--- config.mk ---
export PLATFORM = asap7
export DESIGN_NAME = alu_seq
export DESIGN_NICKNAME = d
export VERILOG_FILES = /design/src/rtl/alu_pkg.sv /design/src/rtl/alu_mul_seq.sv /design/src/rtl/alu_seq.sv
export SDC_FILE = /design/constraint.sdc
export NUM_CORES = 1
export LEC_CHECK = 0
export BUFFER_PORTS_ARGS = -buffer_cell BUFx2_ASAP7_75t_R
export CAP_MARGIN = 20
export CORE_ASPECT_RATIO = 1.75
export CORE_MARGIN = 2.5
export CORE_UTILIZATION = 30
export CORNER = BC
export CTS_CLUSTER_SIZE = 28
export DETAILED_ROUTE_END_ITERATION = 8
export GPL_ROUTABILITY_DRIVEN = 0
export SYNTH_ARGS = -nofsm -noshare
export SYNTH_HDL_FRONTEND = slang
export SYNTH_SLANG_ARGS = --single-unit
--- constraint.sdc ---
# times in ps, capacitances in fF
create_clock -name clk -period 535 [get_ports clk]
set_clock_uncertainty 15 [all_clocks]
set_input_delay 53.5 -clock clk [delete_from_list [all_inputs] [get_ports clk]]
set_output_delay 53.5 -clock clk [all_outputs]
set_load 0.5 [all_outputs]
--- src/rtl/alu_pkg.sv ---
// Shared definitions for the registered ALU: op codes, FSM state encoding
// and the bit positions of the packed flag vector.
package alu_pkg;

   localparam logic [2:0] OP_ADD = 3'd0;
   localparam logic [2:0] OP_SUB = 3'd1;
   localparam logic [2:0] OP_AND = 3'd2;
   localparam logic [2:0] OP_OR  = 3'd3;
   localparam logic [2:0] OP_XOR = 3'd4;
   localparam logic [2:0] OP_SHL = 3'd5;
   localparam logic [2:0] OP_SHR = 3'd6;
   localparam logic [2:0] OP_MUL = 3'd7;

   typedef enum logic {
      ST_IDLE = 1'b0,
      ST_MUL  = 1'b1
   } state_t;

   localparam int FLAG_C    = 0;
   localparam int FLAG_Z    = 1;
   localparam int FLAG_N    = 2;
   localparam int FLAG_V    = 3;
   localparam int NUM_FLAGS = 4;

endpackage

--- src/rtl/alu_mul_seq.sv ---
// Iterative shift-add unsigned multiplier, one partial product per step.
// product is combinational and already includes the step being taken this cycle.
module alu_mul_seq #(
   parameter int WIDTH = 8
) (
   input  logic               clk,
   input  logic               reset,
   input  logic               load,
   input  logic               step,
   input  logic [WIDTH-1:0]   data_1,
   input  logic [WIDTH-1:0]   data_2,
   output logic               finish,
   output logic [2*WIDTH-1:0] product
);

   localparam int CW = (WIDTH > 2) ? $clog2(WIDTH) : 1;
   localparam logic [CW-1:0] LAST_STEP = CW'(WIDTH - 1);

   logic [2*WIDTH-1:0] mcand;
   logic [2*WIDTH-1:0] acc;
   logic [2*WIDTH-1:0] addend;
   logic [WIDTH-1:0]   mplier;
   logic [CW-1:0]      count;

   assign addend  = mplier[0] ? mcand : '0;
   assign product = acc + addend;
   assign finish  = step && (count == LAST_STEP);

   always_ff @(posedge clk) begin
      if (reset) begin
         mcand  <= '0;
         acc    <= '0;
         mplier <= '0;
         count  <= '0;
      end else if (load) begin
         mcand  <= {{WIDTH{1'b0}}, data_1};
         mplier <= data_2;
         acc    <= '0;
         count  <= '0;
      end else if (step) begin
         acc    <= product;
         mcand  <= {mcand[2*WIDTH-2:0], 1'b0};
         mplier <= {1'b0, mplier[WIDTH-1:1]};
         count  <= count + 1'b1;
      end
   end

endmodule

--- src/rtl/alu_seq.sv ---
// Registered ALU with add/sub/logic/shift in one cycle and an optional
// iterative multiply, fronted by a start/busy/done handshake.
module alu_seq
   import alu_pkg::*;
#(
   parameter int WIDTH      = 8,
   parameter bit ENABLE_MUL = 1'b1
) (
   input  logic             clk,
   input  logic             reset,
   input  logic             start,
   input  logic [2:0]       op,
   input  logic [WIDTH-1:0] data_1,
   input  logic [WIDTH-1:0] data_2,
   output logic             busy,
   output logic             done,
   output logic [WIDTH-1:0] data_out,
   output logic             carry,
   output logic             zero,
   output logic             negative,
   output logic             overflow
);

   // state    | meaning
   // ST_IDLE  | waiting for start; single-cycle ops complete from here
   // ST_MUL   | shift-add multiply in progress, start ignored

   localparam int MSB = WIDTH - 1;

   state_t state, state_next;

   logic                 accept;
   logic                 mul_go;
   logic                 single_go;
   logic                 mul_load;
   logic                 mul_step;
   logic                 mul_finish;
   logic [2*WIDTH-1:0]   mul_product;
   logic [WIDTH:0]       sum;
   logic [WIDTH:0]       diff;
   logic [WIDTH-1:0]     alu_res;
   logic                 alu_c;
   logic                 alu_v;
   logic [NUM_FLAGS-1:0] alu_flags;
   logic [NUM_FLAGS-1:0] mul_flags;
   logic [NUM_FLAGS-1:0] flags;

   function automatic logic [NUM_FLAGS-1:0] pack_flags(
      input logic [WIDTH-1:0] res,
      input logic             c,
      input logic             v
   );
      logic [NUM_FLAGS-1:0] f;
      f         = '0;
      f[FLAG_C] = c;
      f[FLAG_Z] = (res == '0);
      f[FLAG_N] = res[MSB];
      f[FLAG_V] = v;
      return f;
   endfunction

   assign accept    = (state == ST_IDLE) && start;
   assign mul_go    = accept && (op == OP_MUL) && ENABLE_MUL;
   assign single_go = accept && !mul_go;

   always_ff @(posedge clk) begin
      if (reset)
         state <= ST_IDLE;
      else
         state <= state_next;
   end

   always_comb begin
      state_next = state;
      case (state)
         ST_IDLE: if (mul_go)     state_next = ST_MUL;
         ST_MUL:  if (mul_finish) state_next = ST_IDLE;
         default:                 state_next = ST_IDLE;
      endcase
   end

   always_comb begin
      busy     = (state == ST_MUL);
      mul_load = mul_go;
      mul_step = (state == ST_MUL);
   end

   // With ENABLE_MUL=0 load never fires, so the multiplier is constant-folded away.
   alu_mul_seq #(
      .WIDTH (WIDTH)
   ) u_mul (
      .clk     (clk),
      .reset   (reset),
      .load    (mul_load),
      .step    (mul_step),
      .data_1  (data_1),
      .data_2  (data_2),
      .finish  (mul_finish),
      .product (mul_product)
   );

   assign sum  = {1'b0, data_1} + {1'b0, data_2};
   assign diff = {1'b0, data_1} - {1'b0, data_2};

   always_comb begin
      alu_res = '0;
      alu_c   = 1'b0;
      alu_v   = 1'b0;
      case (op)
         OP_ADD: begin
            alu_res = sum[WIDTH-1:0];
            alu_c   = sum[WIDTH];
            alu_v   = (data_1[MSB] == data_2[MSB]) && (sum[MSB] != data_1[MSB]);
         end
         OP_SUB: begin
            alu_res = diff[WIDTH-1:0];
            alu_c   = diff[WIDTH];
            alu_v   = (data_1[MSB] != data_2[MSB]) && (diff[MSB] != data_1[MSB]);
         end
         OP_AND: alu_res = data_1 & data_2;
         OP_OR:  alu_res = data_1 | data_2;
         OP_XOR: alu_res = data_1 ^ data_2;
         OP_SHL: begin
            alu_res = {data_1[WIDTH-2:0], 1'b0};
            alu_c   = data_1[MSB];
         end
         OP_SHR: begin
            alu_res = {1'b0, data_1[WIDTH-1:1]};
            alu_c   = data_1[0];
         end
         default: begin
            // MUL reaching the single-cycle path means the multiplier is disabled.
            alu_res = '0;
         end
      endcase
   end

   assign alu_flags = pack_flags(alu_res, alu_c, alu_v);
   assign mul_flags = pack_flags(mul_product[WIDTH-1:0],
                                 |mul_product[2*WIDTH-1:WIDTH],
                                 |mul_product[2*WIDTH-1:WIDTH]);

   always_ff @(posedge clk) begin
      if (reset) begin
         data_out <= '0;
         flags    <= '0;
         done     <= 1'b0;
      end else begin
         done <= single_go || mul_finish;
         if (single_go) begin
            data_out <= alu_res;
            flags    <= alu_flags;
         end else if (mul_finish) begin
            data_out <= mul_product[WIDTH-1:0];
            flags    <= mul_flags;
         end
      end
   end

   assign carry    = flags[FLAG_C];
   assign zero     = flags[FLAG_Z];
   assign negative = flags[FLAG_N];
   assign overflow = flags[FLAG_V];

endmodule

==> metrics.txt, run 1 <==
f_max=2720 MHz; xor/xnor share of the synthesized area=10.0%; post-synth top area cell=DFFHQNx1; Post-Syn Area=77.1 um2; register-to-register setup slack=167 ps; r2r worst-path depth=10; Netlist cell types=45; clock latency at the later pin of the worst-skew pair=47 ps; first drt pass iteration count=4; status=complete, no violations; Hold Path Class=in2reg; final core occ=32.2%; drt total wl=1780 um; synth-to-layout area growth=4.65%; Min-Delay Path Depth=3; CTS H-Tree Depth=2; # diodes=0; setup TNS=0 ps; final hold vios=0; Starting Density=30.8%; maximum fanout count along the critical path=26; Total GRT Usage=4.64%; die area=449 um2; port bufs=35; Congestion Overflow GR=0; post-CTS setup buffers=0; worst IR drop on VDD=1.20 mV; fillers=1225; Routed WL per cell=2.24 um; fin crit share=68.8%; PwrDens=4340 mW/mm2; R2R Path End=flags[3]$_SDFFE_PP0P_; CTS hold repair buffers=0; CTS Buf Count=5; first-pass GRT wire length=2700 um; Rel. slew slack=46.6%; Max Slew Vio Count=0; Root Buffer=BUFx4; worst r2r src=u_mul.mplier[0]$_SDFFE_PP0P_; die height=26.2 um; Post-DP HPWL=1400 um; Clock transition at path regs=25 ps; iteration-0 DRC count of the detailed router=130; CP Data Required Time=554 ps; critical path class=reg2reg; Hold EP=u_mul.mcand[0]$_SDFFE_PP0P_; CTS-repair resized insts=0; Worst-Margin Slew=171 ps; Post-synth top cells=DFFHQNx1 (56), INVx1 (52), NOR2x1 (52), AND2x2 (47), AO21x1 (43); Top Ports=36; crit start category=register; Core Area=250 um2; via density per instance=7.20; Synth Instances=643; WP data arrival=388 ps; Max-Cap Viols=0; Final ANT Viol Nets=0; adder-cell share of the synthesized area=4.56%; placed insts=783; detailed-route via count=5699; top-area cell type share of the netlist area=21.2%; kind of end point of the critical path=register; synth top area cells=DFFHQNx1 (21%), XNOR2x2 (6.2%), NOR2x1 (5.9%); Synth async-reset ratio=0%; syn nets=670; HP Start=data_1[0]; # rows=77; Avg Cell Area, Syn=0.120 um2; complex-gate fraction of the synthesized area=28.3%; Synth Register Bits=56; CTS Sinks=56; final non-filler cell total=791; number of global-route vias before repair=5013; Synth Warn #=1; ys flop type=DFFHQNx1; largest family of logic cells by synthesized area=compound AO/OA/AOI/OAI gates; fraction of layout cells with a size suffix above 1=40.7%; Net count, final=663; LEAKAGE=54.1 nW; RSZ-0062 raised after global routing=no; CTS tree=built; most frequent cell after synthesis=DFFHQNx1; Final Critical Period=368 ps; detailed-route DRC error count=0; largest net degree at the start of global routing=41; chip width=17.1 um; setup violators final=0; Seq/Total Area, Yosys=21.2%; Longest Clk Path Bufs=2; simple-gate area share of the yosys netlist=27.0%
-- layout by cell type (no fill, tap or decap), types with 3 or more instances in the layout --
master,n
AND3x1,28
AND4x1,4
AO211x2,3
OR4x1,10
BUFx4,5
BUFx3,4
XOR2x2,16
DFFHQNx1,56
AOI211x1,3
NOR3x1,4
AO21x1,43
OAI22x1,4
AND2x2,47
AO31x2,4
OA22x2,8
NAND2x1,27
AO32x1,12
OAI21x1,15
MAJx2,19
AO221x1,14
INVx1,52
AOI21x1,6
OR3x1,24
OR2x4,5
AO22x1,9
OA211x2,19
OR2x2,17
BUFx2,35
OA21x2,35
XNOR2x2,30
FAx1,5
NOR2x1,52
-- worst max-delay path by stage --
stage	startpoint	end	slack (ps)
floorplan	data_1[0]	flags[1]$_SDFFE_PP0P_	130
global placement	data_1[0]	flags[1]$_SDFFE_PP0P_	118
detailed placement	data_1[0]	flags[1]$_SDFFE_PP0P_	118
CTS	u_mul.mplier[0]$_SDFFE_PP0P_	flags[3]$_SDFFE_PP0P_	166
global route	u_mul.mplier[0]$_SDFFE_PP0P_	flags[3]$_SDFFE_PP0P_	156
finish	u_mul.mplier[0]$_SDFFE_PP0P_	flags[3]$_SDFFE_PP0P_	167
-- per-layer routing --
layer	part of all wire (%)	up-vias	wire length, um	GRT usage [%]
M7	0	-	0	0
M6	0	0	0	0
M5	2.5	0	44	1.27
M4	4.9	27	87	0.833
M3	58	226	1030	11.5
M2	35	3228	614	8.47
M1	-	2218	-	-
-- layout make-up --
cell class,count,area (um2),area share [%]
multi-input combinational,482,53.9,66.8
sequential,56,16.3,20.2
tap,154,4.49,5.57
timing repair buffer,39,2.90,3.60
inverter,52,2.27,2.82
clock buffer,6,0.627,0.777
clock inverter,2,0.175,0.217
-- logic make-up (layout without fill, tap and decap cells) --
family	after synthesis	after routing
AOI/OAI and AO/OA	183	183
and+or+nand+nor	227	227
adders and majority gates	24	24
buffers and inverters	105	99
DFF	56	56
xor gates and xnor gates	48	48
-- worst max-delay path, cell delays in order (launching register included) --
cell,delay [ps]
DFFHQNx1,102
BUFx3,43
OR3x2,28
AND4x1,16
AO211x2,17
OA211x2,31
OA21x2,20
OR4x1,32
AND5x1,24
AO31x2,18
OAI21x1,6
-- through the flow --
| stage | hold WS [ps] | worst slack, ps | power [W] | area [um2] |
|---|---|---|---|---|
| 3_5_place_dp | 30.7 | 118 | 0.000271 | 79.9 |
| 6_report | 18.3 | 167 | 0.000350 | 80.7 |
| 4_1_cts | 15.4 | 166 | 0.000352 | 80.7 |
| 5_1_grt | 17.1 | 156 | 0.000360 | 80.7 |
| 2_1_floorplan | 29.0 | 130 | 0.000258 | 77.1 |
| 3_3_place_gp | 30.1 | 118 | 0.000271 | 79.9 |
-- where the power goes --
part | total (W) | leakage, nW | internal (W) | switching, W
Clock | 0.0000857 | 0.598 | 0.0000299 | 0.0000558
Combinational | 0.0000949 | 44.3 | 0.0000471 | 0.0000477
Sequential | 0.000169 | 9.20 | 0.000164 | 0.00000587
Total | 0.000350 | 54.1 | 0.000241 | 0.000109
-- state kept, by name (all words and copies together), names as in the netlist --
signal and cells:
flags 4, u_mul.mplier 8, u_mul.mcand 16, data_out 7, u_mul.acc 16, done 1, u_mul.count 3, busy 1
(Power assumes the default switching activity.)
==> run 2: changes to the inputs <==
clock period = 310 ps   (was 535 ps; I/O delays follow)
==> metrics.txt, run 2 (synthesis results as in run 1) <==
PwrDens=7300 mW/mm2 (+68%); Hold Path Class=in2reg; Min-Delay Path Depth=4 (+1); Routed WL per cell=2.16 um (-3.7%); WP data arrival=335 ps (-53 ps); fillers=1280 (+4.5%); Top Ports=36 (unchanged); GR peak layer=M3; die height=26.2 um (unchanged); largest net degree at the start of global routing=34 (-17%); synth-to-layout area growth=10.5%; kind of end point of the critical path=register; Net count, final=709 (+6.9%); Post-DP HPWL=1450 um (+3.6%); r2r worst-path depth=10 (unchanged); Final WS setup=-1.08 ps (-168 ps); Final ANT Viol Nets=0 (unchanged); commonest cells after routing, fill and taps aside=DFFHQNx1 (56), NOR2x1 (52), INVx1 (50); fraction of layout cells with a size suffix above 1=44.9% (+4.3 points); status=finished with violations; CTS Sinks=56 (unchanged); Max Slew Vio Count=0 (unchanged); f_max=3210 MHz; detailed-route DRC error count=0 (unchanged); drt total wl=1810 um (+1.9%); Root Buffer=BUFx4; Clk pwr share=23.7% (-0.8 points); Max-Cap Viols=0 (unchanged); Flop pwr share=46.7% (-1.7 points); via density per instance=6.89 (-4.4%); detailed-route via count=5765 (+1.2%); P_int=0.000424 W (+76%); Rel. slew slack=74.5% (+28 points); setup TNS=-1.08 ps (-1.08 ps); CTS Buf Count=5 (unchanged); Reg area=16.3 um2 (unchanged); Hold EP=u_mul.mcand[0]$_SDFFE_PP0P_; register-to-register setup slack=7 ps (-160 ps); switching part of the total=31.7% (+0.48 points); chip width=17.1 um (unchanged); Final Critical Period=311 ps; routing usage on M2=8.12% (-0.35 points); port bufs=35 (unchanged); grt M4 use=0.945% (+0.11 points); number of global-route vias before repair=5355 (+6.8%); die area=449 um2 (unchanged); R2R Path End=flags[3]$_SDFFE_PP0P_; Worst-Margin Slew=81.5 ps (-89.3 ps); iteration-0 DRC count of the detailed router=168 (+29%); setup violators final=1 (+1); CP Data Required Time=334 ps (-221 ps); Core Area=250 um2 (unchanged); combinational cell fraction of total power=29.6% (+2.5 points); worst IR drop on VDD=2.94 mV (+150%); net switching power=0.000197 W (+80%); most common cell after layout, fill and taps aside=DFFHQNx1; Clock transition at path regs=26 ps (+2 ps); final hold vios=0 (unchanged); HP Start=data_1[0]; fin crit share=100%; registers with the highest flip-flop counts=u_mul.acc x16, u_mul.mcand x16, u_mul.mplier x8; # diodes=0 (unchanged); CTS H-Tree Depth=2 (unchanged); RSZ-0062 raised after global routing=yes; post-route cell area=85.2 um2 (+5.6%); # rows=77 (unchanged); M3 Resource Use GR=12.1% (+0.55 points); placed inst area=84.0 um2 (+5.1%); multi-input logic area=53.9 um2 (+0.11%); LEAKAGE=58.9 nW (+8.9%); first drt pass iteration count=4 (unchanged); clock latency at the later pin of the worst-skew pair=50 ps (+3 ps); placed insts=826 (+5.5%); first-pass GRT wire length=2750 um (+2.0%); violated checks=setup timing; Starting Density=30.8% (unchanged); final non-filler cell total=837 (+5.8%); maximum fanout count along the critical path=2 (-92%); post-CTS setup buffers=0 (unchanged); final core occ=34.0% (+1.8 points); Total GRT Usage=4.75% (+0.11 points); CTS tree=built; worst r2r src=u_mul.mplier[0]$_SDFFE_PP0P_; critical path class=in2reg; Congestion Overflow GR=0 (unchanged); crit start category=input pin; Longest Clk Path Bufs=2 (unchanged)
==> run 2: cell types whose count changed in the layout (fill, tap and decap cells not counted), sizes merged <==
cell,before,now
INV,54,55
BUF,45,90
==> run 2: worst max-delay path by stage <==
stage                          from                     to  slack, ps
after floorplan           data_1[0]  flags[1]$_SDFFE_PP0P_        -63
after global placement    data_1[0]  flags[1]$_SDFFE_PP0P_        -67
after detailed placement  data_1[0]  flags[1]$_SDFFE_PP0P_        -68
after CTS                 data_1[0]  flags[1]$_SDFFE_PP0P_         -4
after global routing      data_1[0]  flags[1]$_SDFFE_PP0P_         -7
final                     data_1[0]  flags[1]$_SDFFE_PP0P_         -1
==> run 2: timing repair <==
action | CTS | global route
hold buffers | 3 | 0
endpoints found under the hold margin | 3 | 0
pin swaps | 3 | 2
endpoints found under the setup margin | 1 | 1
resized for setup | 4 | 0
==> run 2: power by group through the flow <==
stage | clock, W | combinational (W) | sequential [W]
final | 0.000148 | 0.000184 | 0.000290
after global routing | 0.000156 | 0.000191 | 0.000291
after CTS | 0.000149 | 0.000184 | 0.000290
after detailed placement | 0 | 0.000182 | 0.000301
after global placement | 0 | 0.000182 | 0.000301
after floorplan | 0 | 0.000149 | 0.000298
==> run 2: per-layer routing <==
metal | wire length, um | up-vias
M6 | 0 | 0
M7 | 0 | -
M2 | 592 | 3204
M3 | 1070 | 215
M1 | - | 2309
M5 | 56 | 0
M4 | 91 | 37
==> run 2: critical path: stages <==
cell and delay, ps:
BUFx12f 10, INVx3 4, AND2x4 13, FAx1 15, MAJx2 23, MAJx2 20
MAJx2 19, MAJx2 20, FAx1 32, NAND2x1 8, OA211x2 26, OR4x1 25
AO21x1 18, OR5x1 28, NOR2x1 8, AO221x1 15, OA211x2 19
==> run 2: per-stage QoR <==
stage          power [W]  hold WS (ps)  worst slack [ps]
2_1_floorplan   0.000447          25.7             -63.4
3_3_place_gp    0.000483          30.4             -66.7
3_5_place_dp    0.000483          30.9             -67.9
4_1_cts         0.000623         0.282             -4.49
5_1_grt         0.000638          1.73             -7.41
6_report        0.000621          3.64             -1.08
==> run 2: final cells by class <==
class                           count  share of cell area, %
Clock buffer                        5                  0.599
Clock inverter                      3                  0.325
Inverter                           52                   2.72
Multi-Input combinational cell    482                   63.3
Sequential cell                    56                   19.2
Tap cell                          154                   5.27
Timing Repair Buffer               85                   8.58
==> run 3: changes to the inputs <==
CTS_BUF_LIST = BUFx8_ASAP7_75t_R   (was default)
==> metrics.txt, run 3 (synthesis results as in run 1) <==
die area=449 um2 (unchanged); CP Data Required Time=327 ps (-7 ps); placed inst area=84.0 um2 (unchanged); final hold slack=4.19 ps (+0.549 ps); Final WS setup=-7.57 ps (-6.49 ps); P_int=0.000459 W (+8.2%); net switching power=0.000200 W (+1.2%); first-pass GRT wire length=2750 um (about the same); Longest Clk Path Bufs=2 (unchanged); Starting Density=30.8% (unchanged); final non-filler cell total=834 (-0.36%); port bufs=35 (unchanged); detailed-route via count=5882 (+2.0%); Max-Cap Viols=0 (unchanged); kind of end point of the critical path=register; die height=26.2 um (unchanged); post-CTS setup buffers=0 (unchanged); synth-to-layout area growth=10.7%; PwrDens=7720 mW/mm2 (+5.8%); maximum fanout count along the critical path=2 (unchanged); placed insts=826 (unchanged); LEAKAGE=59.1 nW (+0.39%); post-route cell area=85.3 um2 (+0.17%); Worst-Margin Slew=80.8 ps (-0.713 ps); Flop pwr share=44.2% (-2.5 points); Congestion Overflow GR=0 (unchanged); first drt pass iteration count=4 (unchanged); WP data arrival=335 ps (about the same); Total GRT Usage=4.74% (about the same); # rows=77 (unchanged); Routed WL per cell=2.18 um (+0.69%); final hold vios=0 (unchanged); violated checks=setup timing; iteration-0 DRC count of the detailed router=177 (+5.4%); fraction of layout cells with a size suffix above 1=44.7% (-0.24 points); Post-DP HPWL=1450 um (unchanged); RSZ-0062 raised after global routing=yes; CTS Sinks=56 (unchanged); commonest cells after routing, fill and taps aside=DFFHQNx1 (56), NOR2x1 (52), INVx1 (50); Top Ports=36 (unchanged); Net count, final=706 (-0.42%); most common cell after layout, fill and taps aside=DFFHQNx1; CTS Buf Count=5 (unchanged); # diodes=0 (unchanged); switching part of the total=30.3% (-1.4 points); Rel. slew slack=74.8% (+0.22 points); worst IR drop on VDD=3.33 mV (+13%); Hold Path Class=in2reg; combinational cell fraction of total power=27.8% (-1.8 points); chip width=17.1 um (unchanged); fillers=1271 (-0.70%); status=finished with violations; CTS hold repair buffers=0 (-3); clock latency at the later pin of the worst-skew pair=42 ps (-7 ps); crit start category=input pin; detailed-route DRC error count=0 (unchanged); largest net degree at the start of global routing=34 (unchanged); Clock transition at path regs=20 ps (-7 ps); via density per instance=7.05 (+2.4%); CTS H-Tree Depth=2 (unchanged); setup violators final=1 (unchanged); CTS tree=built; Final Critical Period=318 ps (+6.49 ps); Root Buffer=BUFx8; Max Slew Vio Count=0 (unchanged); critical path class=in2reg; number of global-route vias before repair=5354 (-0.019%); f_max=3150 MHz (-2.0%); Final ANT Viol Nets=0 (unchanged); Core Area=250 um2 (unchanged); fin crit share=102% (+2.1 points); Clk pwr share=28.0% (+4.3 points); drt total wl=1820 um (+0.33%); registers with the highest flip-flop counts=u_mul.acc x16, u_mul.mcand x16, u_mul.mplier x8
run 3: cell count changes in the layout (fill, tap and decap cells not counted):
cell   change
BUFx8      +5
BUFx4      -5
BUFx2      -3
run 3: worst max-delay path: stages:
cell     delay (ps)
BUFx12f          10
INVx3             4
AND2x4           13
FAx1             15
MAJx2            23
MAJx2            20
MAJx2            19
MAJx2            20
FAx1             32
NAND2x1           8
OA211x2          26
OR4x1            25
AO21x1           18
OR5x1            28
NOR2x1            8
AO221x1          15
OA211x2          19
run 3: worst paths after layout:
| check | start | end | slack [ps] | depth (start not counted) |
|---|---|---|---|---|
| setup / recovery | data_1[0] | flags[1]$_SDFFE_PP0P_ | -8 | 17 |
| hold / removal | data_2[7] | u_mul.mplier[7]$_SDFFE_PP0P_ | 4 | 3 |
| setup reg to reg | u_mul.mplier[0]$_SDFFE_PP0P_ | flags[3]$_SDFFE_PP0P_ | 7 | 10 |
| hold reg to reg | u_mul.mplier[7]$_SDFFE_PP0P_ | u_mul.mplier[7]$_SDFFE_PP0P_ | 31 | 2 |
run 3: cell type report:
| cell class | instances | area (um2) | share of cell area, % |
|---|---|---|---|
| multi-input combinational | 482 | 53.9 | 63.2 |
| clock buffer | 5 | 0.875 | 1.03 |
| inverter | 52 | 2.32 | 2.72 |
| sequential | 56 | 16.3 | 19.1 |
| timing repair buffer | 82 | 7.09 | 8.31 |
| clock inverter | 3 | 0.277 | 0.325 |
| tap | 154 | 4.49 | 5.26 |
run 3: repair_timing:
item / in CTS / in global routing
pin swaps: 3 / 2
endpoints found under the setup margin: 1 / 1
gates resized for setup: 4 / 0
run 3: power groups by stage:
stage	clock network (W)	registers, W	logic (W)
after global placement	0	0.000301	0.000182
after CTS	0.000186	0.000292	0.000183
after detailed placement	0	0.000301	0.000182
final	0.000184	0.000291	0.000183
after floorplan	0	0.000298	0.000149
after global routing	0.000193	0.000292	0.000190
run 3: through the flow:
stage               util, %  setup WS [ps]  total power, W  setup TNS, ps
global placement       33.5          -66.7        0.000483          -88.5
floorplan                 -          -63.4        0.000447          -77.4
global route           34.1          -15.2        0.000675          -15.2
finish                 34.1          -7.57        0.000658          -7.57
CTS                    34.1          -11.7        0.000661          -11.7
detailed placement     33.5          -67.9        0.000483          -91.4
run 3: layer usage:
metal	routed length [um]	global-route usage [%]	share of wire [%]
M2	592	8.10	33
M3	1070	12.1	59
M4	97	0.928	5.3
M5	59	1.47	3.3
M6	0	0	0
M7	0	0	0
